Note: the PDK is modified. The flow below ran on IHP SG13G2 with a modified .lib file, in which the cells' delays, pin capacitances and power were randomly rescaled. The results are therefore not those of the original IHP SG13G2. The other PDK files (.lef, .gds, wire RC) are unchanged.

<file path="config.mk">
export PLATFORM = ihp-sg13g2
export DESIGN_NAME = host_switch_seq
export DESIGN_NICKNAME = d
export VERILOG_FILES = /design/src/rtl/host_switch_seq.sv
export SDC_FILE = /design/constraint.sdc
export NUM_CORES = 1
export LEC_CHECK = 0
export BUFFER_PORTS_ARGS = -buffer_cell sg13g2_buf_2
export CELL_PAD_IN_SITES_DETAIL_PLACEMENT = 2
export CELL_PAD_IN_SITES_GLOBAL_PLACEMENT = 2
export CORE_UTILIZATION = 38
export DETAILED_ROUTE_END_ITERATION = 8
export LIB_FILES = /design/modified/sg13g2_stdcell_typ_1p20V_25C.lib
export PLACE_DENSITY_LB_ADDON = 0.1
export SYNTH_ARGS = -nofsm -noshare
export SYNTH_HDL_FRONTEND = slang
export SYNTH_SLANG_ARGS = --single-unit
</file>
<file path="constraint.sdc">
create_clock -name clk -period 2.8 [get_ports clk]
set_input_delay 0.14 -clock clk [delete_from_list [all_inputs] [get_ports clk]]
set_output_delay 0.14 -clock clk [all_outputs]
set_load 0.01 [all_outputs]
</file>
<file path="src/rtl/host_switch_seq.sv">
// host_switch_seq: sequences hot-standby host transfer between CPU A and CPU B
module host_switch_seq #(
  parameter int GUARD_CYC  = 16,
  parameter int SETTLE_CYC = 64,
  parameter int RESET_CYC  = 1000
) (
  input  logic       clk,
  input  logic       rst,
  input  logic       swi_req,
  input  logic       force_req,
  input  logic       force_target,
  input  logic       auto_en,
  input  logic       io_a,
  input  logic       io_b,
  output logic       switch,
  output logic       io_hold,
  output logic       reset_A,
  output logic       reset_B,
  output logic       busy,
  output logic       done,
  output logic       fail,
  output logic [7:0] sw_count
);
  typedef enum logic [1:0] {IDLE, HOLD, SETTLE, RESET_OLD} state_t;
  localparam logic [15:0] G_LAST = 16'(GUARD_CYC - 1);
  localparam logic [15:0] S_LAST = 16'(SETTLE_CYC - 1);
  localparam logic [15:0] R_LAST = 16'(RESET_CYC - 1);
  state_t      state;
  logic [15:0] cnt;
  logic        target, forced, cur_ok, alt_ok, tgt_ok, auto_req;
  always_comb begin
    cur_ok   = switch ? io_b : io_a;
    alt_ok   = switch ? io_a : io_b;
    tgt_ok   = target ? io_b : io_a;
    auto_req = auto_en && !cur_ok && alt_ok;
  end
  always_ff @(posedge clk) begin
    if (rst) begin
      state    <= IDLE;
      cnt      <= '0;
      target   <= 1'b0;
      forced   <= 1'b0;
      switch   <= 1'b0;
      io_hold  <= 1'b0;
      reset_A  <= 1'b0;
      reset_B  <= 1'b0;
      busy     <= 1'b0;
      done     <= 1'b0;
      fail     <= 1'b0;
      sw_count <= '0;
    end else begin
      done <= 1'b0;
      fail <= 1'b0;
      case (state)
        IDLE: begin
          if (force_req) begin
            if (force_target != switch) begin
              target  <= force_target;
              forced  <= 1'b1;
              state   <= HOLD;
              busy    <= 1'b1;
              io_hold <= 1'b1;
              cnt     <= G_LAST;
            end
          end else if (swi_req || auto_req) begin
            if (!alt_ok) fail <= 1'b1;
            else begin
              target  <= ~switch;
              forced  <= 1'b0;
              state   <= HOLD;
              busy    <= 1'b1;
              io_hold <= 1'b1;
              cnt     <= G_LAST;
            end
          end
        end
        HOLD: begin
          if (cnt == '0) begin
            switch <= target;
            state  <= SETTLE;
            cnt    <= S_LAST;
          end else cnt <= cnt - 16'd1;
        end
        SETTLE: begin
          if (cnt == '0) begin
            io_hold <= 1'b0;
            if (tgt_ok || forced) begin
              done     <= 1'b1;
              sw_count <= (sw_count == 8'hff) ? sw_count : sw_count + 8'd1;
              reset_A  <= target;
              reset_B  <= ~target;
              state    <= RESET_OLD;
              cnt      <= R_LAST;
            end else begin
              switch <= ~target;
              fail   <= 1'b1;
              busy   <= 1'b0;
              state  <= IDLE;
            end
          end else cnt <= cnt - 16'd1;
        end
        default: begin
          if (cnt == '0) begin
            reset_A <= 1'b0;
            reset_B <= 1'b0;
            busy    <= 1'b0;
            state   <= IDLE;
          end else cnt <= cnt - 16'd1;
        end
      endcase
    end
  end
endmodule

</file>
<file path="ihp-sg13g2_excerpts/config.mk">
# From ihp-sg13g2/config.mk (excerpt)
# A value set with ?= is a default, which the design's own settings replace.
export DONT_USE_CELLS += \
sg13g2_lgcp_1 \
sg13g2_sighold \
sg13g2_slgcp_1 \
sg13g2_dfrbp_2
export CORE_MARGIN ?= 17.5
export PLACE_DENSITY ?= 0.65
export MIN_ROUTING_LAYER    ?= Metal2
export MAX_ROUTING_LAYER    ?= Metal5
</file>
<file path="ihp-sg13g2_excerpts/tech.lef">
# From ihp-sg13g2/lef/sg13g2_tech.lef (excerpt)
LAYER Metal2
  TYPE ROUTING ;
  DIRECTION VERTICAL ;
  PITCH 0.48 ;
  WIDTH 0.20 ;
END Metal2
LAYER Metal3
  TYPE ROUTING ;
  DIRECTION HORIZONTAL ;
  PITCH 0.42 ;
  WIDTH 0.20 ;
END Metal3
LAYER Metal4
  TYPE ROUTING ;
  DIRECTION VERTICAL ;
  PITCH 0.48 ;
  WIDTH 0.20 ;
END Metal4
LAYER Metal5
  TYPE ROUTING ;
  DIRECTION HORIZONTAL ;
  PITCH 0.42 ;
  WIDTH 0.20 ;
END Metal5
# From ihp-sg13g2/lef/sg13g2_stdcell.lef (excerpt)
SITE CoreSite
  CLASS CORE ;
  SIZE 0.48 BY 3.78 ;
END CoreSite
</file>
<file path="ihp-sg13g2_excerpts/setRC.tcl">
# From ihp-sg13g2/setRC.tcl (excerpt)
# Resistance in kohm and capacitance in pF, per um of wire. Final timing uses extracted values instead.
set_layer_rc -layer Metal2 -resistance 2.53519E-03 -capacitance 1.69121E-04
set_layer_rc -layer Metal3 -resistance 1.54329E-03 -capacitance 1.82832E-04
set_layer_rc -layer Metal4 -resistance 6.31424E-04 -capacitance 1.66454E-04
set_layer_rc -layer Metal5 -resistance 6.84051E-04 -capacitance 8.57431E-05
set_wire_rc -signal -resistance 2.07259E-03 -capacitance 1.73072E-04
set_wire_rc -clock -resistance 2.48603E-03 -capacitance 1.44812E-04
</file>
<file path="ihp-sg13g2_excerpts/modified/cells.lib">
/* Modified .lib (not the original IHP SG13G2 values) */
/* Excerpt of the modified library that the flow read. It holds, for a selection of cell families,
   the type with the most instances after synthesis of the first run. Some cells of the worst setup
   path after synthesis of the first run are included. Some of that path's arcs have their delay
   table, with only the index points near the path's slews and loads. Where several tables fit an
   arc's edges, the slowest sets its delay; tables that set no delay on this path are left out. The
   other tables are samples, cut to their first index points. Other cells, attributes and tables are
   omitted. */
/* /design/modified/sg13g2_stdcell_typ_1p20V_25C.lib (modified) */
library (sg13g2_stdcell_typ_1p20V_25C) {
  delay_model : table_lookup;
  capacitive_load_unit (1,pf);
  leakage_power_unit : "1pW";
  time_unit : "1ns";
  voltage_unit : "1V";
  nom_voltage : 1.2;
  power_lut_template (POWER_7x7ds1) {
    variable_1 : input_transition_time;
    variable_2 : total_output_net_capacitance;
  }
  lu_table_template (TIMING_DELAY_7x7ds1) {
    variable_1 : input_net_transition;
    variable_2 : total_output_net_capacitance;
  }
  power_lut_template (passive_POWER_7x1ds1) {
    variable_1 : input_transition_time;
  }
  cell (sg13g2_a21oi_1) {
    area : 9.072;
    cell_leakage_power : 98.4502;
    pin (Y) {
      direction : "output";
      function : "!((A1*A2)+B1)";
      timing () {
        related_pin : "A1";
        timing_sense : negative_unate;
        timing_type : combinational;
        cell_rise (TIMING_DELAY_7x7ds1) {
          index_1 ("0.0186, 0.0966, 0.174");
          index_2 ("0.001, 0.0234");
          values ( \
            "0.0713035, 0.271629", \
            "0.110425, 0.320966", \
            "0.13184, 0.362447" \
          );
        }
      }
      internal_power () {
        related_pin : "B1";
        rise_power (POWER_7x7ds1) {
          index_1 ("0.0186, 0.0966");
          index_2 ("0.001, 0.0234, 0.039");
          values ( \
            "0.00185202, 0.00222153, 0.00218744", \
            "0.00180293, 0.00201601, 0.00205567" \
          );
        }
      }
    }
    pin (A1) {
      direction : "input";
      capacitance : 0.00289336;
    }
    pin (A2) {
      direction : "input";
      capacitance : 0.00292751;
    }
    pin (B1) {
      direction : "input";
      capacitance : 0.00276316;
    }
  }
  cell (sg13g2_and2_1) {
    area : 9.072;
    cell_leakage_power : 114.216;
    pin (X) {
      direction : "output";
      function : "(A*B)";
      timing () {
        related_pin : "A";
        timing_sense : positive_unate;
        timing_type : combinational;
        cell_rise (TIMING_DELAY_7x7ds1) {
          index_1 ("0.0186, 0.0966");
          index_2 ("0.001, 0.0234, 0.039");
          values ( \
            "0.0656345, 0.133731, 0.176997", \
            "0.0975023, 0.166563, 0.209753" \
          );
        }
      }
    }
    pin (A) {
      direction : "input";
      capacitance : 0.00310192;
    }
    pin (B) {
      direction : "input";
      capacitance : 0.00309407;
    }
  }
  cell (sg13g2_buf_1) {
    area : 7.2576;
    cell_leakage_power : 45.23;
    pin (X) {
      direction : "output";
      function : "A";
    }
    pin (A) {
      direction : "input";
      capacitance : 0.00269343;
    }
  }
  cell (sg13g2_buf_2) {
    area : 9.072;
    pin (X) {
      direction : "output";
      function : "A";
      timing () {
        related_pin : "A";
        timing_sense : positive_unate;
        timing_type : combinational;
        cell_rise (TIMING_DELAY_7x7ds1) {
          index_1 ("0.174, 0.3294, 0.6408");
          index_2 ("0.001, 0.0468, 0.078");
          values ( \
            "0.182486, 0.295165, 0.36303", \
            "0.236828, 0.356061, 0.422821", \
            "0.311452, 0.446011, 0.51207" \
          );
        }
      }
    }
    pin (A) {
      direction : "input";
      capacitance : 0.00311692;
    }
  }
  cell (sg13g2_dfrbpq_1) {
    area : 48.9888;
    cell_leakage_power : 306.31;
    pin (Q) {
      direction : "output";
      function : "IQ";
      timing () {
        related_pin : "CLK";
        timing_sense : non_unate;
        timing_type : rising_edge;
        cell_rise (TIMING_DELAY_7x7ds1) {
          index_1 ("0.0186, 0.0966");
          index_2 ("0.001, 0.0234, 0.039");
          values ( \
            "0.198516, 0.281376, 0.336387", \
            "0.246231, 0.329822, 0.38498" \
          );
        }
      }
    }
    pin (CLK) {
      direction : "input";
      capacitance : 0.0026035;
      internal_power () {
        rise_power (passive_POWER_7x1ds1) {
          index_1 ("0.0186, 0.0966, 0.174");
          values ( \
            "0.0102735, 0.00991427, 0.00993882" \
          );
        }
      }
    }
    pin (D) {
      direction : "input";
      capacitance : 0.00133444;
    }
    pin (RESET_B) {
      direction : "input";
      capacitance : 0.00478146;
    }
    ff (IQ,IQN) {
      clear : "RESET_B'";
      clocked_on : "CLK";
      next_state : "D";
    }
  }
  cell (sg13g2_inv_1) {
    area : 5.4432;
    cell_leakage_power : 40.322;
    pin (Y) {
      direction : "output";
      function : "!(A)";
      timing () {
        related_pin : "A";
        timing_sense : negative_unate;
        timing_type : combinational;
        cell_rise (TIMING_DELAY_7x7ds1) {
          index_1 ("0.0186, 0.0966");
          index_2 ("0.001, 0.0234, 0.039");
          values ( \
            "0.0203591, 0.0840479, 0.126856", \
            "0.0394351, 0.126105, 0.170619" \
          );
        }
      }
    }
    pin (A) {
      direction : "input";
      capacitance : 0.00346961;
    }
  }
  cell (sg13g2_mux2_1) {
    area : 18.144;
    cell_leakage_power : 197.071;
    pin (X) {
      direction : "output";
      function : "(!S*A0)+(S*A1)";
      timing () {
        related_pin : "S";
        timing_sense : negative_unate;
        timing_type : combinational;
        when : "(A0 * !A1)";
        cell_fall (TIMING_DELAY_7x7ds1) {
          index_1 ("0.0186, 0.0966");
          index_2 ("0.001, 0.0234");
          values ( \
            "0.202366, 0.298839", \
            "0.251108, 0.347476" \
          );
        }
      }
    }
    pin (A0) {
      direction : "input";
      capacitance : 0.0035313;
    }
    pin (A1) {
      direction : "input";
      capacitance : 0.00366345;
    }
    pin (S) {
      direction : "input";
      capacitance : 0.00641389;
    }
  }
  cell (sg13g2_nand2_1) {
    area : 7.2576;
    cell_leakage_power : 60.1217;
    pin (Y) {
      direction : "output";
      function : "!(A*B)";
      timing () {
        related_pin : "A";
        timing_sense : negative_unate;
        timing_type : combinational;
        cell_rise (TIMING_DELAY_7x7ds1) {
          index_1 ("0.0186, 0.0966");
          index_2 ("0.001, 0.0234");
          values ( \
            "0.022718, 0.0868603", \
            "0.0437056, 0.129513" \
          );
        }
      }
    }
    pin (A) {
      direction : "input";
      capacitance : 0.00279935;
    }
    pin (B) {
      direction : "input";
      capacitance : 0.00288878;
    }
  }
  cell (sg13g2_nor2_1) {
    area : 7.2576;
    cell_leakage_power : 57.2172;
    pin (Y) {
      direction : "output";
      function : "!(A+B)";
      timing () {
        related_pin : "A";
        timing_sense : negative_unate;
        timing_type : combinational;
        cell_rise (TIMING_DELAY_7x7ds1) {
          index_1 ("0.0186, 0.0966, 0.174");
          index_2 ("0.001, 0.0234");
          values ( \
            "0.0423674, 0.174646", \
            "0.0662667, 0.20608", \
            "0.0792527, 0.233508" \
          );
        }
      }
      internal_power () {
        related_pin : "B";
        rise_power (POWER_7x7ds1) {
          index_1 ("0.0186, 0.0966");
          index_2 ("0.001, 0.0234");
          values ( \
            "0.00113793, 0.00135076", \
            "0.00109543, 0.00122173" \
          );
        }
      }
    }
    pin (A) {
      direction : "input";
      capacitance : 0.00255417;
    }
    pin (B) {
      direction : "input";
      capacitance : 0.00245201;
    }
  }
  cell (sg13g2_o21ai_1) {
    area : 9.072;
    cell_leakage_power : 54.4552;
    pin (Y) {
      direction : "output";
      function : "!((A1+A2)*B1)";
      timing () {
        related_pin : "A1";
        timing_sense : negative_unate;
        timing_type : combinational;
        cell_fall (TIMING_DELAY_7x7ds1) {
          index_1 ("0.0186, 0.0966, 0.174");
          index_2 ("0.001, 0.0234");
          values ( \
            "0.0815632, 0.248836", \
            "0.128853, 0.310737", \
            "0.158199, 0.363084" \
          );
        }
      }
    }
    pin (A1) {
      direction : "input";
      capacitance : 0.00286582;
    }
    pin (A2) {
      direction : "input";
      capacitance : 0.00283951;
    }
    pin (B1) {
      direction : "input";
      capacitance : 0.00272819;
    }
  }
  cell (sg13g2_or3_1) {
    area : 12.7008;
    cell_leakage_power : 87.7846;
    pin (X) {
      direction : "output";
      function : "(A+B+C)";
      timing () {
        related_pin : "A";
        timing_sense : positive_unate;
        timing_type : combinational;
        cell_rise (TIMING_DELAY_7x7ds1) {
          index_1 ("0.0186, 0.0966");
          index_2 ("0.001, 0.0234");
          values ( \
            "0.0716576, 0.146739", \
            "0.117041, 0.192559" \
          );
        }
      }
    }
    pin (A) {
      direction : "input";
      capacitance : 0.00298336;
    }
    pin (B) {
      direction : "input";
      capacitance : 0.00290677;
    }
    pin (C) {
      direction : "input";
      capacitance : 0.00276354;
    }
  }
  cell (sg13g2_tiehi) {
    area : 7.2576;
    cell_leakage_power : 30.1944;
    pin (L_HI) {
      direction : "output";
      function : "1";
    }
  }
  cell (sg13g2_xor2_1) {
    area : 14.5152;
    cell_leakage_power : 75.775;
    pin (X) {
      direction : "output";
      function : "(A^B)";
      timing () {
        related_pin : "A";
        timing_sense : non_unate;
        timing_type : combinational;
        cell_rise (TIMING_DELAY_7x7ds1) {
          index_1 ("0.0186, 0.0966");
          index_2 ("0.001, 0.0234");
          values ( \
            "0.0651861, 0.21164", \
            "0.096947, 0.248381" \
          );
        }
      }
    }
    pin (A) {
      direction : "input";
      capacitance : 0.00700923;
    }
    pin (B) {
      direction : "input";
      capacitance : 0.00626544;
    }
  }
}
</file>
(results with the modified .lib)
Yosys cells after proc, flatten, opt, wreduce, memory -nomap -nowiden
Index checks and enable logic that the tools add are counted.

Eq/ne operators: 14. $add $sub $neg: 2. Bitwise gates (word level): 7. Reduce and logical (&&, ||, !) cells: 22. Mux-type cells: 54.

Operator list (number): $mux 16 (8); $pmux 16 s3 (1); $mux 1 (30); $logic_not 16->1 (1); $mux 2 (8); $sub 16x1->16 const B (1); $ne 3x3->1 const B (4); $reduce_and 4->1 (3); $pmux 1 s2 (5); $reduce_and 5->1 (2); $reduce_bool 2->1 (5); $add 8x1->8 const B (1); $eq 8x8->1 const B (1); $ne 2x2->1 const B (4); $not 1->1 (7); $reduce_and 7->1 (1); $pmux 2 s3 (1); $reduce_and 6->1 (1); $ne 4x1->1 const B (1); $pmux 1 s3 (1); $reduce_and 3->1 (1); $reduce_or 3->1 (1); $eq 2x1->1 const B (1); $eq 2x2->1 const B (1); other kinds (7) (9).

Register bits after elaboration: 35. Logic and storage cells: 111. Output and inout port bits: 15.

Logic depth before layout (Yosys ltp)
Gate-level depths: netlist of the first run.

Depth after elaboration: 8. Mapped depth: 8.

Worst setup path after synthesis of the first run
No wires, ideal clock.

Path kind: flip-flop to flip-flop. From: register switch. To: register cnt[14]. Path slack: 664 ps. Library setup time: 176 ps. Data arrival time: 1960 ps. Buffers on the path: 2. Required time: 2624 ps. Cell stages (with the launch flop): 9. Path through: dfrbpq_1 > buf_8 > mux2_1 > a22oi_1 > o21ai_1 > o21ai_1 > buf_2 > o21ai_1 > a21oi_1.

Word-level cells in the longest chain between the ends: 7. Elaborated cells between the ends (all ways): 11.

RTL lines: from (decl) (RTL line 15) `output logic switch,`; from (signal assigned) (RTL line 79) `switch <= target;`; from (signal assigned) (RTL line 95) `switch <= ~target;`; $mux 1 (RTL line 32) `cur_ok = switch ? io_b : io_a;`; $logic_not 1->1 (RTL line 35) `auto_req = auto_en && !cur_ok && alt_ok;`; $logic_and 1x1->1 (2 in a row) (RTL line 35); $logic_or 1x1->1 (RTL line 65) `end else if (swi_req || auto_req) begin`; $ne 3x3->1 (no line); $reduce_and 5->1 (no line) (*); to (signal assigned) (RTL line 82) `end else cnt <= cnt - 16'd1;`; to (signal assigned) (RTL line 100) `end else cnt <= cnt - 16'd1;`; to (signal assigned) (RTL line 108) `end else cnt <= cnt - 16'd1;`; to (decl) (RTL line 29) `logic [15:0] cnt;`.

Every way passes the cells marked *; elsewhere a longest branch is shown, timed or not. A chain may end at the register's enable or synchronous reset.

Worst setup path after layout of the first run
From: register switch. To: register cnt[2].

Same word-level chain as after synthesis.

The excerpt's cells in the synthesized netlist of the first run
Instances and area: dfrbpq_1 (number 35, area 1714.6 sq um); nor2_1 (number 31, area 225.0 sq um); a21oi_1 (number 24, area 217.7 sq um); o21ai_1 (number 20, area 181.4 sq um); nand2_1 (number 17, area 123.4 sq um); inv_1 (number 16, area 87.1 sq um); and2_1 (number 7, area 63.5 sq um); mux2_1 (number 6, area 108.9 sq um); buf_1 (number 5, area 36.3 sq um); xor2_1 (number 4, area 58.1 sq um); or3_1 (number 3, area 38.1 sq um); buf_2 (number 1, area 9.1 sq um); tiehi (number 1, area 7.3 sq um); other types (15) (number 64, area 680.1 sq um); total (number 234, area 3550.5 sq um).

Worst setup path after synthesis of the first run, arc by arc
No wires, ideal clock.

Path kind: flip-flop to flip-flop. Launch clock arrival: 0.0000 ns.

Arcs: dfrbpq_1 (timing arc CLK to Q, edges rise to rise, input transition 0.0000 ns, load 0.0204 pF, cell delay 0.2586 ns, arrival at the output 0.2586 ns); buf_8 (timing arc A to X, edges rise to rise, input transition 0.1162 ns, load 0.0326 pF, cell delay 0.1745 ns, arrival at the output 0.4331 ns); mux2_1 (timing arc S to X, edges rise to fall, input transition 0.0526 ns, load 0.0056 pF, cell delay 0.2433 ns, arrival at the output 0.6764 ns); a22oi_1 (timing arc A1 to Y, edges fall to rise, input transition 0.0614 ns, load 0.0028 pF, cell delay 0.1220 ns, arrival at the output 0.7983 ns); o21ai_1 (timing arc B1 to Y, edges rise to fall, input transition 0.1028 ns, load 0.0104 pF, cell delay 0.1774 ns, arrival at the output 0.9757 ns); o21ai_1 (timing arc A2 to Y, edges fall to rise, input transition 0.1471 ns, load 0.0173 pF, cell delay 0.3998 ns, arrival at the output 1.3755 ns); buf_2 (timing arc A to X, edges rise to rise, input transition 0.3746 ns, load 0.0290 pF, cell delay 0.3218 ns, arrival at the output 1.6973 ns); o21ai_1 (timing arc A1 to Y, edges rise to fall, input transition 0.1220 ns, load 0.0029 pF, cell delay 0.1547 ns, arrival at the output 1.8521 ns); a21oi_1 (timing arc A1 to Y, edges fall to rise, input transition 0.0856 ns, load 0.0013 pF, cell delay 0.1079 ns, arrival at the output 1.9600 ns).

Data arrival time: 1.9600 ns. Required time: 2.6239 ns. Path slack: 0.6639 ns.

(results with the modified .lib)
==> flow_results.org, run 1 <==
** Synth
- Top area cells in the synthesized netlist :: dfrbpq_1 48%, nor2_1 6.3%, a21oi_1 6.1%
- Library cell occupying the most area in the post-synthesis netlist :: dfrbpq_1
- The netlist uses 28 different library cells.
- Count of mapped cells out of synthesis :: about 230
- Avg Cell Area, Syn :: 15.2 um^2
- After synthesis the cells add up to between 3000 and 4000 um^2.
- Number of synthesized register bits :: 35
- The share of synthesized area in the top cell type comes to 0.483.
- For this run, the number of Yosys warnings is 1.
- Of the synthesized area, sequential elements account for 0.483.

** Clock tree
- Cell at the root of the clock tree :: buf_4
- Number of buffers created by CTS :: 9
- The later pin in the worst-skew pair is clocked with a latency of roughly 390 ps.
- Clock transition at path regs :: approximately 70 ps
- TritonCTS built the clock tree.
- CTS Sinks :: 35
- Max H-tree Level :: 3
- Clock Tree Buf Depth :: 2
- Resize count post-CTS :: 0

** Finish
- Signed area change from the synthesized netlist to the final layout :: 19.1%
- Final net count :: ~320
- The repair_antennas step left the layout with diodes totalling 0.
- Share of final-layout standard cells stronger than drive strength 1 :: 0.0987

** Setup path
- The worst register-to-register path has a depth of 8.
- Data arrives at the worst endpoint at between 2000 and 3000 ps.
- CP dominant cell by count :: buf_1
- STA classifies the critical path endpoint as a flip-flop.
- Data required time at the worst endpoint :: 2980 ps
- The largest individual stage delay along the critical path comes from the cell dfrbpq_1.
- Cells along the critical path :: buf_1 -> nand2_1 -> mux2_1 -> o21ai_1 -> o21ai_1 -> buf_1 -> buf_1 -> a221oi_1
- STA classifies the critical path startpoint as a flip-flop.
- CP peak stage delay :: approximately 340 ps
- In this run the worst path has a maximum fanout of 8.
- Worst setup path category :: reg -> reg

** Power
- Total power :: between 1 and 1.5 mW
- Summed over all cells, the static leakage comes to 164 nW.
- Areal power density over the cells :: ~330 nW/um^2
- Worst vdd ir :: 2420 uV

** Place
- Total of buffers placed on input and output ports :: 22
- Prior to clock tree synthesis, the placed netlist has a worst setup slack of between 200 and 300 ps.
- Summed over all nets, the half-perimeter wirelength after detailed placement is about 5700 um.
- Routability Congestion :: roughly 0.46

** STA
- Final number of max-transition violations :: 0
- After layout, the minimum clock period comes to between 2000 and 2500 ps.
- Setup repair after global routing missed its margin :: false
- Final setup slack of the worst path :: 323 ps
- The count of endpoints failing hold in the final timing report came to 0.
- Between clock sinks in the finished design, the worst skew comes to about 7.1 ps.
- Static timing analysis puts the maximum clock frequency at between 400 and 500 MHz.
- Max-fanout violation count :: 0
- Worst-margin pin slew :: around 450 ps
- Share of the clock period used by the worst path after layout :: 0.885
- Adding up every negative setup slack in the final design gives 0 ps.
- Setup Viol. Count Final :: 0
- Slew Limit Headroom :: 0.820

** Route
- Via count normalized by instance count :: 5.92
- First-pass iteration count of the detailed router :: 4
- Initial drt markers :: 63
- For this block, the routed nets add up to around 7400 um of wire.
- For this block, wires on Metal2 add up to approximately 4000 um.
- Wire length on Metal4 :: about 250 um
- The final route contains around 1900 vias.
- Total Metal3 wirelength after detailed routing :: 3190 um
- After detailed routing, no signal wire sits above Metal5.
- Dividing the detail-routed wire length by the instance count gives 23.7 um.
- DRC viols :: 0
- Number of nets with antenna violations after detailed routing :: 0

** Run
- Max-cap violations in this run came to 0.

** GRT
- Entering global routing, the biggest net connects 9 pins.
- Antenna violations before repair :: 0
- Summed over all layers, the global routing overflow is 0.
- Global-route usage over all layers :: 0.0629
- Wire length of the first global-routing pass :: between 10000 and 15000 um
- The number of global-route vias before repair came to 2039.

** Floorplan
- Horizontal die dimension :: 132 um
- The flow inserted 0 tap cells.
- Die height :: about 130 um
- Pin placement for this block handled 23 I/O pins.
- Initial Utilization :: 0.391
- The core region is 9070 um^2.
- Number of standard-cell rows in the floorplan :: 25
- Die outline area :: 17300 um^2

** Worst hold path
- Number of cells on the worst hold path :: 6
- Min-Delay Path Class :: in -> reg

** Outcome
- Result of the run :: finished clean
==> cell families after synthesis <==
family | count (synthesis) | share of synthesized area
multiplexers | 6 | 0.0307
XOR/XNOR | 5 | 0.0204
other | 1 | 0.00204
AND/OR/NAND/NOR | 106 | 0.259
buffers and inverters | 23 | 0.0439
AO/OA/AOI/OAI | 58 | 0.161
flip-flops | 35 | 0.483
==> through the flow <==
step	std cells	util	cell area [um^2]	hold slack [ps]
after floorplan	268	-	3800	306
after global placement	296	0.443	4020	344
after detailed placement	296	0.443	4020	350
after CTS	311	0.464	4210	122
after global routing	314	0.466	4230	130
final	314	0.466	4230	149
==> where the power goes <==
part	switching, mW	total, mW	internal, mW
Clock	0.125	0.264	0.139
Sequential	0.0418	0.752	0.710
Combinational	0.253	0.377	0.124
==> per-layer routing <==
metal   track usage  up-vias
Metal1            -      974
Metal2        0.165      849
Metal3       0.0953       32
Metal4            0        3
Metal5            0        -
==> critical path, delay by kind of cell, from the launching register on <==
kind / cells / cell delay, ps
mux: 1 / 180
flops: 1 / 340
compound gates: 3 / 900
simple gates: 1 / 90
buf+inv: 3 / 770
==> registers in the layout, summed over array words and instances (netlist names) <==
register  cells
fail          1
done          1
forced        1
switch        1
target        1
state         2
io_hold       1
reset_B       1
reset_A       1
sw_count      8
cnt          16
busy          1
==> final timing paths <==
| check | from | to | slack [ps] |
|---|---|---|---|
| max | switch | cnt[2] | 320 |
| max reg2reg | switch | cnt[2] | 320 |
| min | swi_req | fail | 150 |
| min reg2reg | cnt[15] | cnt[15] | 370 |
==> what timing repair did <==
action                                  4_1_cts  5_1_grt
endpoints found under the setup margin        0        2
endpoints found under the hold margin         1        0
hold buffers                                  1        0
setup buffers                                 0        3
==> Yosys cell counts <==
cell	number
a21o_1	2
a221oi_1	5
nor4_1	5
inv_1	16
or3_1	3
nand2_1	17
a21oi_1	24
mux2_1	6
nand3_1	11
nand2b_1	8
xor2_1	4
buf_8	1
nor3_1	10
a22oi_1	7
buf_1	5
or2_1	3
dfrbpq_1	35
and4_1	1
nand4_1	5
and2_1	7
tiehi	1
nor2_1	31
or4_1	1
o21ai_1	20
buf_2	1
xnor2_1	1
nor2b_1	3
nand3b_1	1
==> area by class of cell <==
| class | instances | area, um^2 |
|---|---|---|
| timing repair buffer | 39 | 332 |
| multi-input combinational | 175 | 1670 |
| sequential | 35 | 1710 |
| tie | 35 | 254 |
| inverter | 16 | 87.1 |
| clock buffer | 14 | 167 |
| fill | 622 | 4840 |
==> placed cells by master, fill, tap and decap left out <==
cell type      Yosys  final
dfrbpq_1          35     35
tiehi              1     35
nor2_1            31     31
a21oi_1           24     24
buf_2              1     22
buf_1              5     21
o21ai_1           20     20
nand2_1           17     17
inv_1             16     16
nand3_1           11     11
nor3_1            10     10
buf_4              0      9
nand2b_1           8      8
and2_1             7      7
a22oi_1            7      7
mux2_1             6      6
nor4_1             5      5
nand4_1            5      5
a221oi_1           5      5
xor2_1             4      4
or3_1              3      3
or2_1              3      3
nor2b_1            3      3
a21o_1             2      2
and4_1             1      1
xnor2_1            1      1
or4_1              1      1
nand3b_1           1      1
dlygate4sd3_1      0      1
Note: power is estimated with default switching activity, not from simulation.
==> run 2, diff against run 1 <==
--- a/config.mk
+++ b/config.mk
@@ -5,10 +5,11 @@
 export SDC_FILE = /design/constraint.sdc
 export NUM_CORES = 1
 export LEC_CHECK = 0
+export ABC_AREA = 1
 export BUFFER_PORTS_ARGS = -buffer_cell sg13g2_buf_2
 export CELL_PAD_IN_SITES_DETAIL_PLACEMENT = 2
 export CELL_PAD_IN_SITES_GLOBAL_PLACEMENT = 2
-export CORE_UTILIZATION = 38
+export CORE_UTILIZATION = 37
 export DETAILED_ROUTE_END_ITERATION = 8
 export LIB_FILES = /design/modified/sg13g2_stdcell_typ_1p20V_25C.lib
 export PLACE_DENSITY_LB_ADDON = 0.1
(results with the modified .lib)
==> flow_results.org, run 2 <==
** Synth
- The fraction of synthesized cell area taken by the top area cell type was 0.460 (-0.0233).
- The fraction of the yosys area taken by sequential cells came to 0.460 (-0.0233).
- The summed instance area of the synthesized netlist came to 3730 um^2 (+5.1%).
- The flop and latch count out of synthesis was 35 (unchanged).
- Primary FF master, synth :: dfrbpq_1
- Synth cell count leaders :: 61 x nor2_1, 46 x nand2_1, 35 x dfrbpq_1
- Yosys instantiated no cell more often than nor2_1.
- The number of distinct library cells after synthesis came to 26 (-7.1%).
- Top area cells in the synthesized netlist :: dfrbpq_1 46%, nor2_1 12%, nand2_1 8.9%
- Count of mapped cells out of synthesis :: 275 (+18%)
- Library cell occupying the most area in the post-synthesis netlist :: dfrbpq_1
- Yosys warns :: 1 (unchanged)
- The synthesized area divided by synthesized cell count was 13.6 um^2 (-11%).

** Route
- Vias post-DR :: 1815 (-2.3%)
- The number of DRC violations after detailed-routing iteration 0 is 97 (+54%).
- The detailed-routing iteration count for the pre-antenna-repair pass was 4 (unchanged).
- The number of antenna-violating nets in the routed design was 0 (unchanged).
- The routed wire length was 7790 um (+4.8%).
- The number of vias per cell after detailed routing came to 5.17 (-13%).
- Drt wl/cell :: 22.2 um (-6.3%)
- DRC viols :: 0 (unchanged)

** Finish
- The number of inserted diodes was 0 (unchanged).
- Commonest non-fill, non-tap cell in the layout :: nor2_1
- The largest registers in the layout are cnt (16), sw_count (8), state (2).
- The flip-flop count of the largest register after layout is 16 (unchanged).
- Final net count :: 356 (+12%)
- Share of final-layout standard cells stronger than drive strength 1 :: 0.125 (+0.0266)
- Leaving out fill and tap cells, the most frequent cells in the layout are 61 x nor2_1, 46 x nand2_1, 35 x dfrbpq_1, 35 x tiehi, 31 x inv_1.
- Signed area change from the synthesized netlist to the final layout :: 17.9%
- The fill cell instance count of the final layout came to 702 (+13%).
- cnt holds more flip-flops than any other register.

** STA
- Setup repair after global routing missed its margin :: false
- The max-slew violation total from the final report is 0 (unchanged).
- Worst-margin pin slew :: 302 ps (-148 ps)
- The shortest clock period the worst path allows after layout came to 2400 ps (-76.3 ps).
- Post-route clock skew :: 6.45 ps (-0.693 ps)
- The number of endpoints failing setup at the final stage came to 0 (unchanged).
- The worst-case hold slack is 40.1 ps (-108 ps).
- The normalized max-slew margin was 0.880 (+0.0592).
- Max-fanout violation count :: 0 (unchanged)
- Final hold violation count :: 0 (unchanged)
- Total Negative Setup Slacks :: 0 ps (unchanged)
- Upper clock frequency limit :: 417 MHz (+3.2%)
- Share of the clock period used by the worst path after layout :: 0.857 (-0.0273)

** Place
- The number of input and output port buffers inserted was 22 (unchanged).
- The weighted congestion reported at the end of routability-driven placement came to 0.457 (about the same).
- HPWL reported at the end of detailed placement :: 6060 um (+5.8%)

** Power
- Areal power density over the cells :: 390 nW/um^2 (+18%)
- Static Leak :: 180 nW (+9.6%)
- Worst vdd ir :: 3770 uV (+56%)

** Floorplan
- Horizontal die dimension :: 135 um (+2.8%)
- Total I/O pin count :: 23 (unchanged)
- Initial Utilization :: 0.380 (-0.0112)
- Die height :: 135 um (+2.8%)
- Tap cell count :: 0 (unchanged)
- The core area was 9810 um^2 (+8.2%).
- The count of standard-cell rows came to 26 (+4.0%).
- Die outline area :: 18300 um^2 (+5.8%)

** Clock tree
- Number of buffers created by CTS :: 9 (unchanged)
- The clock slew seen by the registers of the worst setup and hold paths is 60 ps (about the same).
- CTS Sinks :: 35 (unchanged)
- The buffer levels on the longest clock path is 2 (unchanged).
- The cell sitting at the root of the clock tree is a buf_4.
- The clock latency on the worst-skew pair is 390 ps (about the same).
- TritonCTS built the clock tree.
- The H-tree level count was 3 (unchanged).

** GRT
- The remaining global-route overflow is 0 (unchanged).
- Wire length of the first global-routing pass :: 13100 um (+5.3%)
- The largest net degree at the start of global routing came to 9 (unchanged).
- The initial antenna violation count was 0 (unchanged).
- The number of global-route vias before repair is 2047 (+0.39%).
- The combined global-route utilization of all metal layers came to 0.0653 (+0.00233).

** Setup path
- The largest individual stage delay along the critical path comes from the cell dfrbpq_1.
- The worst-path maximum fanout came to 7 (-1).
- The delay of the slowest cell on the worst path came to 270 ps (-70 ps).
- The critical path goes through nor2_2 -> nand4_1 -> nor3_2 -> nand4_1 -> nor3_2 -> nand3_1 -> nor3_2 -> buf_2 -> nand2_1 -> nor4_1 -> nor2_1 -> nor2_1.
- Among the stages of the critical path, the cell type that occurs most often is nor3_2.
- Worst path bufs/invs :: 1 (-2)
- The worst setup path is launched from a flip-flop.
- CP top delay family :: simple AND/OR/NAND/NOR gates
- STA classifies the critical path endpoint as a flip-flop.
- Worst setup path category :: reg -> reg
- Arr. time, crit path :: 2630 ps (-30 ps)
- Data required time at the worst endpoint :: 3030 ps (+50 ps)

** Outcome
- The run finished with clean final reports.

** Run
- Max-Cap Viols :: 0 (unchanged)

** Worst hold path
- The path class of the tightest hold or removal check is in -> reg.
run 2: power breakdown:
| group | total, mW | switching [mW] | internal (mW) |
|---|---|---|---|
| combinational | 0.585 | 0.401 | 0.184 |
| clock | 0.266 | 0.127 | 0.139 |
| sequential | 0.864 | 0.0705 | 0.793 |
run 2: metal layers:
layer / GRT usage / vias to the layer above / routed length, um
Metal3: 0.0906 / 6 / 3040
Metal4: 0 / 0 / 39
Metal2: 0.182 / 807 / 4710
Metal5: 0 / - / 0
Metal1: - / 1002 / -
run 2: path summary, 6_finish.rpt:
kind	start	end	slack [ps]	cells past startpoint
max	cnt[0]	reset_A	400	12
min	force_req	forced	40	3
max reg2reg	cnt[0]	reset_A	400	12
min reg2reg	cnt[12]	cnt[12]	380	2
run 2: layout make-up:
| type | instances | area [um^2] | share of cell area |
|---|---|---|---|
| Sequential cell | 35 | 1710 | 0.390 |
| Inverter | 31 | 169 | 0.0384 |
| Clock buffer | 14 | 167 | 0.0379 |
| Timing Repair Buffer | 32 | 292 | 0.0664 |
| Tie cell | 35 | 254 | 0.0577 |
| Multi-Input combinational cell | 204 | 1800 | 0.410 |
run 2: metrics by stage:
step                      std cells  power [mW]  instance area [um^2]  utilization  setup WS, ps
after floorplan                 309        1.26                  3980            -           907
after global placement          334        1.43                  4190        0.427           437
after detailed placement        334        1.46                  4190        0.427           272
after CTS                       348        1.73                  4360        0.444           223
after global routing            351        1.88                  4400        0.448          74.5
final                           351        1.71                  4400        0.448           400
run 2: logic make-up after synthesis:
kind of cell,Yosys count,share of synthesized area
DFF,35,0.460
and+or+nand+nor,178,0.399
xor gates and xnor gates,13,0.0506
AOI/OAI and AO/OA,13,0.0340
buffers and inverters,35,0.0550
other,1,0.00195
run 2: worst register-to-register path, stage delays in order, from the launching register on:
cell and delay (ps):
dfrbpq_1 270, nor2_2 110, nand4_1 220, nor3_2 190
nand4_1 220, nor3_2 180, nand3_1 200, nor3_2 200
buf_2 270, nand2_1 130, nor4_1 150, nor2_1 60
nor2_1 70
run 2: repair_timing:
item | in CTS | in global routing
hold buffers | 0 | 2
resized for setup | 0 | 1
endpoints found under the hold margin | 0 | 4
setup buffers | 0 | 1
endpoints found under the setup margin | 0 | 8
==> run 3, diff against run 2 <==
--- a/config.mk
+++ b/config.mk
@@ -6,11 +6,13 @@
 export NUM_CORES = 1
 export LEC_CHECK = 0
 export ABC_AREA = 1
-export BUFFER_PORTS_ARGS = -buffer_cell sg13g2_buf_2
 export CELL_PAD_IN_SITES_DETAIL_PLACEMENT = 2
 export CELL_PAD_IN_SITES_GLOBAL_PLACEMENT = 2
-export CORE_UTILIZATION = 37
+export CORE_UTILIZATION = 39
+export CTS_CLUSTER_SIZE = 6
 export DETAILED_ROUTE_END_ITERATION = 8
+export DONT_BUFFER_PORTS = 1
+export HOLD_SLACK_MARGIN = 0.08
 export LIB_FILES = /design/modified/sg13g2_stdcell_typ_1p20V_25C.lib
 export PLACE_DENSITY_LB_ADDON = 0.1
 export SYNTH_ARGS = -nofsm -noshare
(results with the modified .lib)
==> flow_results.org, run 3 (synthesis gave the netlist of run 2 again) <==
** STA
- Final number of max-transition violations :: 0 (unchanged)
- The worst-case setup margin in the final layout was 390 ps (-9.76 ps).
- Final critical-path required period :: 2410 ps (+9.76 ps)
- The count of endpoints failing hold in the final timing report is 0 (unchanged).
- Post-route clock skew :: 10.4 ps (+4.00 ps)
- Share of the clock period used by the worst path after layout :: 0.861 (+0.00348)
- The normalized max-slew margin was 0.863 (-0.0166).
- Upper clock frequency limit :: 415 MHz (-0.40%)
- The max-fanout violation count came to 0 (unchanged).
- Setup repair after global routing missed its margin :: false
- Setup Viol. Count Final :: 0 (unchanged)
- The actual transition at the worst max-transition pin is 343 ps (+41.7 ps).
- Total Negative Setup Slacks :: 0 ps (unchanged)

** Power
- Internal power component :: 1.11 mW (-0.98%)
- Worst vdd ir :: 2910 uV (-23%)
- The leakage power figure was 166 nW (-7.7%).
- Logic pwr share :: 0.328 (-0.013)
- Areal power density over the cells :: 396 nW/um^2 (+1.6%)
- The fraction of power spent switching nets was 0.346 (-0.00331).
- Switch Pwr :: 584 uW (-2.4%)
- The sequential power share came to 0.515 (+0.011).
- Clock power frac :: 0.157 (+0.002)

** Route
- The routed length on Metal3 is 2930 um (-3.8%).
- Wire length on Metal4 :: 123 um (+220%)
- Drt wl/cell :: 22.6 um (+1.6%)
- The via total after detailed routing is 1728 (-4.8%).
- The number of antenna-violating nets in the routed design came to 0 (unchanged).
- The number of DRC violations after detailed-routing iteration 0 is 103 (+6.2%).
- The number of vias per cell after detailed routing came to 5.19 (+0.35%).
- DRC viols :: 0 (unchanged)
- The wire length the detailed router placed on Metal2 was 4460 um (-5.3%).
- DRT Wirelength :: 7510 um (-3.6%)
- First-pass iteration count of the detailed router :: 4 (unchanged)

** Floorplan
- Die height :: 133 um (-1.9%)
- Number of standard-cell rows in the floorplan :: 25 (-3.8%)
- Die outline area :: 17600 um^2 (-3.8%)
- The horizontal extent of the die came to 133 um (-1.9%).
- The inserted tap cell count came to 0 (unchanged).
- The core area is 9210 um^2 (-6.2%).
- The effective utilization at floorplan is 0.405 (+0.0249).
- Total I/O pin count :: 23 (unchanged)

** Clock tree
- The H-tree level count is 3 (unchanged).
- The clock slew seen by the registers of the worst setup and hold paths is 70 ps (about the same).
- Clock Tree Buf Depth :: 2 (unchanged)
- Insertion delay to the later sink of the worst-skew pair :: 400 ps (about the same)
- Cell at the root of the clock tree :: buf_4
- CTS Sinks :: 35 (unchanged)
- The TritonCTS buffer count is 9 (unchanged).
- Clock tree from TritonCTS :: built

** Finish
- Area taken by multi-input logic gates :: 1800 um^2 (unchanged)
- The fill cell instance count of the final layout was 651 (-7.3%).
- The number of inserted diodes was 0 (unchanged).
- Signed area change from the synthesized netlist to the final layout :: 14.3%
- The non-filler instance count after layout is 333 (-5.1%).
- Register with the most flip-flops :: cnt
- Commonest non-fill, non-tap cell in the layout :: nor2_1
- Util after Layout :: 0.463 (+0.0148)
- The flip-flop count of the largest register after layout came to 16 (unchanged).
- The final-stage net count came to 338 (-5.1%).
- Leading cell types in the layout, fill and taps excluded :: 61 x nor2_1, 46 x nand2_1, 35 x dfrbpq_1, 35 x tiehi, 31 x inv_1
- Register cell area after layout :: 1710 um^2 (unchanged)
- Share of final-layout standard cells stronger than drive strength 1 :: 0.0661 (-0.0593)
- The largest registers in the layout are cnt (16), sw_count (8), state (2).

** Setup path
- The worst setup path is of the reg -> reg kind.
- CP dominant cell by count :: nor3_2
- Among all stages on the critical path, the largest delay is contributed by dfrbpq_1.
- The endpoint arrival time on the critical path is 2650 ps (+20 ps).
- Maximum fanout encountered on the critical timing path :: 8 (+1)
- The setup slack on the worst flop-to-flop path was 390 ps (about the same).
- The critical path data required time came to 3040 ps (about the same).
- Cells along the critical path :: nor2_2 -> nand4_1 -> nor3_2 -> nand4_1 -> nor3_2 -> nand3_1 -> nor3_2 -> buf_2 -> nand2b_2 -> nor2_1 -> a21oi_1 -> nor2_1
- CP peak stage delay :: 280 ps (about the same)
- Launching element type of the critical path :: flip-flop
- Type of destination of the critical path :: flip-flop

** Outcome
- Result of the run :: finished clean

** GRT
- The remaining global-route overflow was 0 (unchanged).
- The largest net degree at the start of global routing is 22 (+13).
- Antenna violations before repair :: 0 (unchanged)
- The wire length of the first global-routing pass is 12200 um (-6.9%).
- Global-route usage over all layers :: 0.0628 (-0.00251)
- The number of global-route vias before repair was 1933 (-5.6%).

** Place
- HPWL reported at the end of detailed placement :: 5660 um (-6.7%)
- Total of buffers placed on input and output ports :: 0 (-100%)
- The worst slack at placement came to 331 ps (+58.9 ps).
- The weighted congestion reported at the end of routability-driven placement came to 0.458 (+0.24%).
- The cell count after placement was 310 (-7.2%).

** Run
- The total of max-cap violations came to 0 (unchanged).

** Worst hold path
- Min-Delay Path Class :: in -> reg
==> run 3: layer usage <==
layer   share of wire  vias to the layer above  GRT usage
Metal5              0                        -          0
Metal3           0.39                        7     0.0852
Metal4          0.016                        0          0
Metal2           0.59                      757      0.178
Metal1              -                      964          -
==> run 3: path summary, 6_finish.rpt <==
| path | to | cells after the start | from |
|---|---|---|---|
| min reg2reg | cnt[2] | 2 | cnt[2] |
| max reg2reg | sw_count[5] | 12 | cnt[0] |
| min | fail | 5 | io_a |
| max | sw_count[5] | 12 | cnt[0] |
==> run 3: through the flow <==
step           hold WS [ps]  cell area [um^2]  total power, mW
6_report                152              4270             1.69
5_1_grt                 146              4270             1.83
4_1_cts                 132              4240             1.71
3_5_place_dp            219              3980             1.43
3_3_place_gp            217              3980             1.41
2_1_floorplan           264              3980             1.26
==> run 3: repair_timing <==
action                                 4_1_cts  5_1_grt
setup buffers                                0        0
endpoints found under the hold margin       28        0
setup endpoints to repair                    0        1
gates resized for setup                      0        1
hold buffers                                 6        0
==> run 3: cell type report <==
| class | instances | share of cell area |
|---|---|---|
| Sequential cell | 35 | 0.402 |
| Clock buffer | 14 | 0.0391 |
| Multi-Input combinational cell | 204 | 0.423 |
| Tie cell | 35 | 0.0595 |
| Timing Repair Buffer | 14 | 0.0370 |
| Inverter | 31 | 0.0396 |
==> run 3: power by group through the flow <==
stage / sequential, mW / clock [mW] / combinational (mW)
finish: 0.870 / 0.265 / 0.554
global route: 0.885 / 0.300 / 0.649
CTS: 0.873 / 0.275 / 0.557
detailed placement: 0.886 / 0 / 0.543
global placement: 0.882 / 0 / 0.527
floorplan: 0.858 / 0 / 0.405
==> run 3: critical path, delay by kind of cell (launching register included) <==
family / cells / cell delay, ps
and+or+nand+nor: 10 / 1620
AOI/OAI and AO/OA: 1 / 90
buffers and inverters: 1 / 270
DFF: 1 / 280
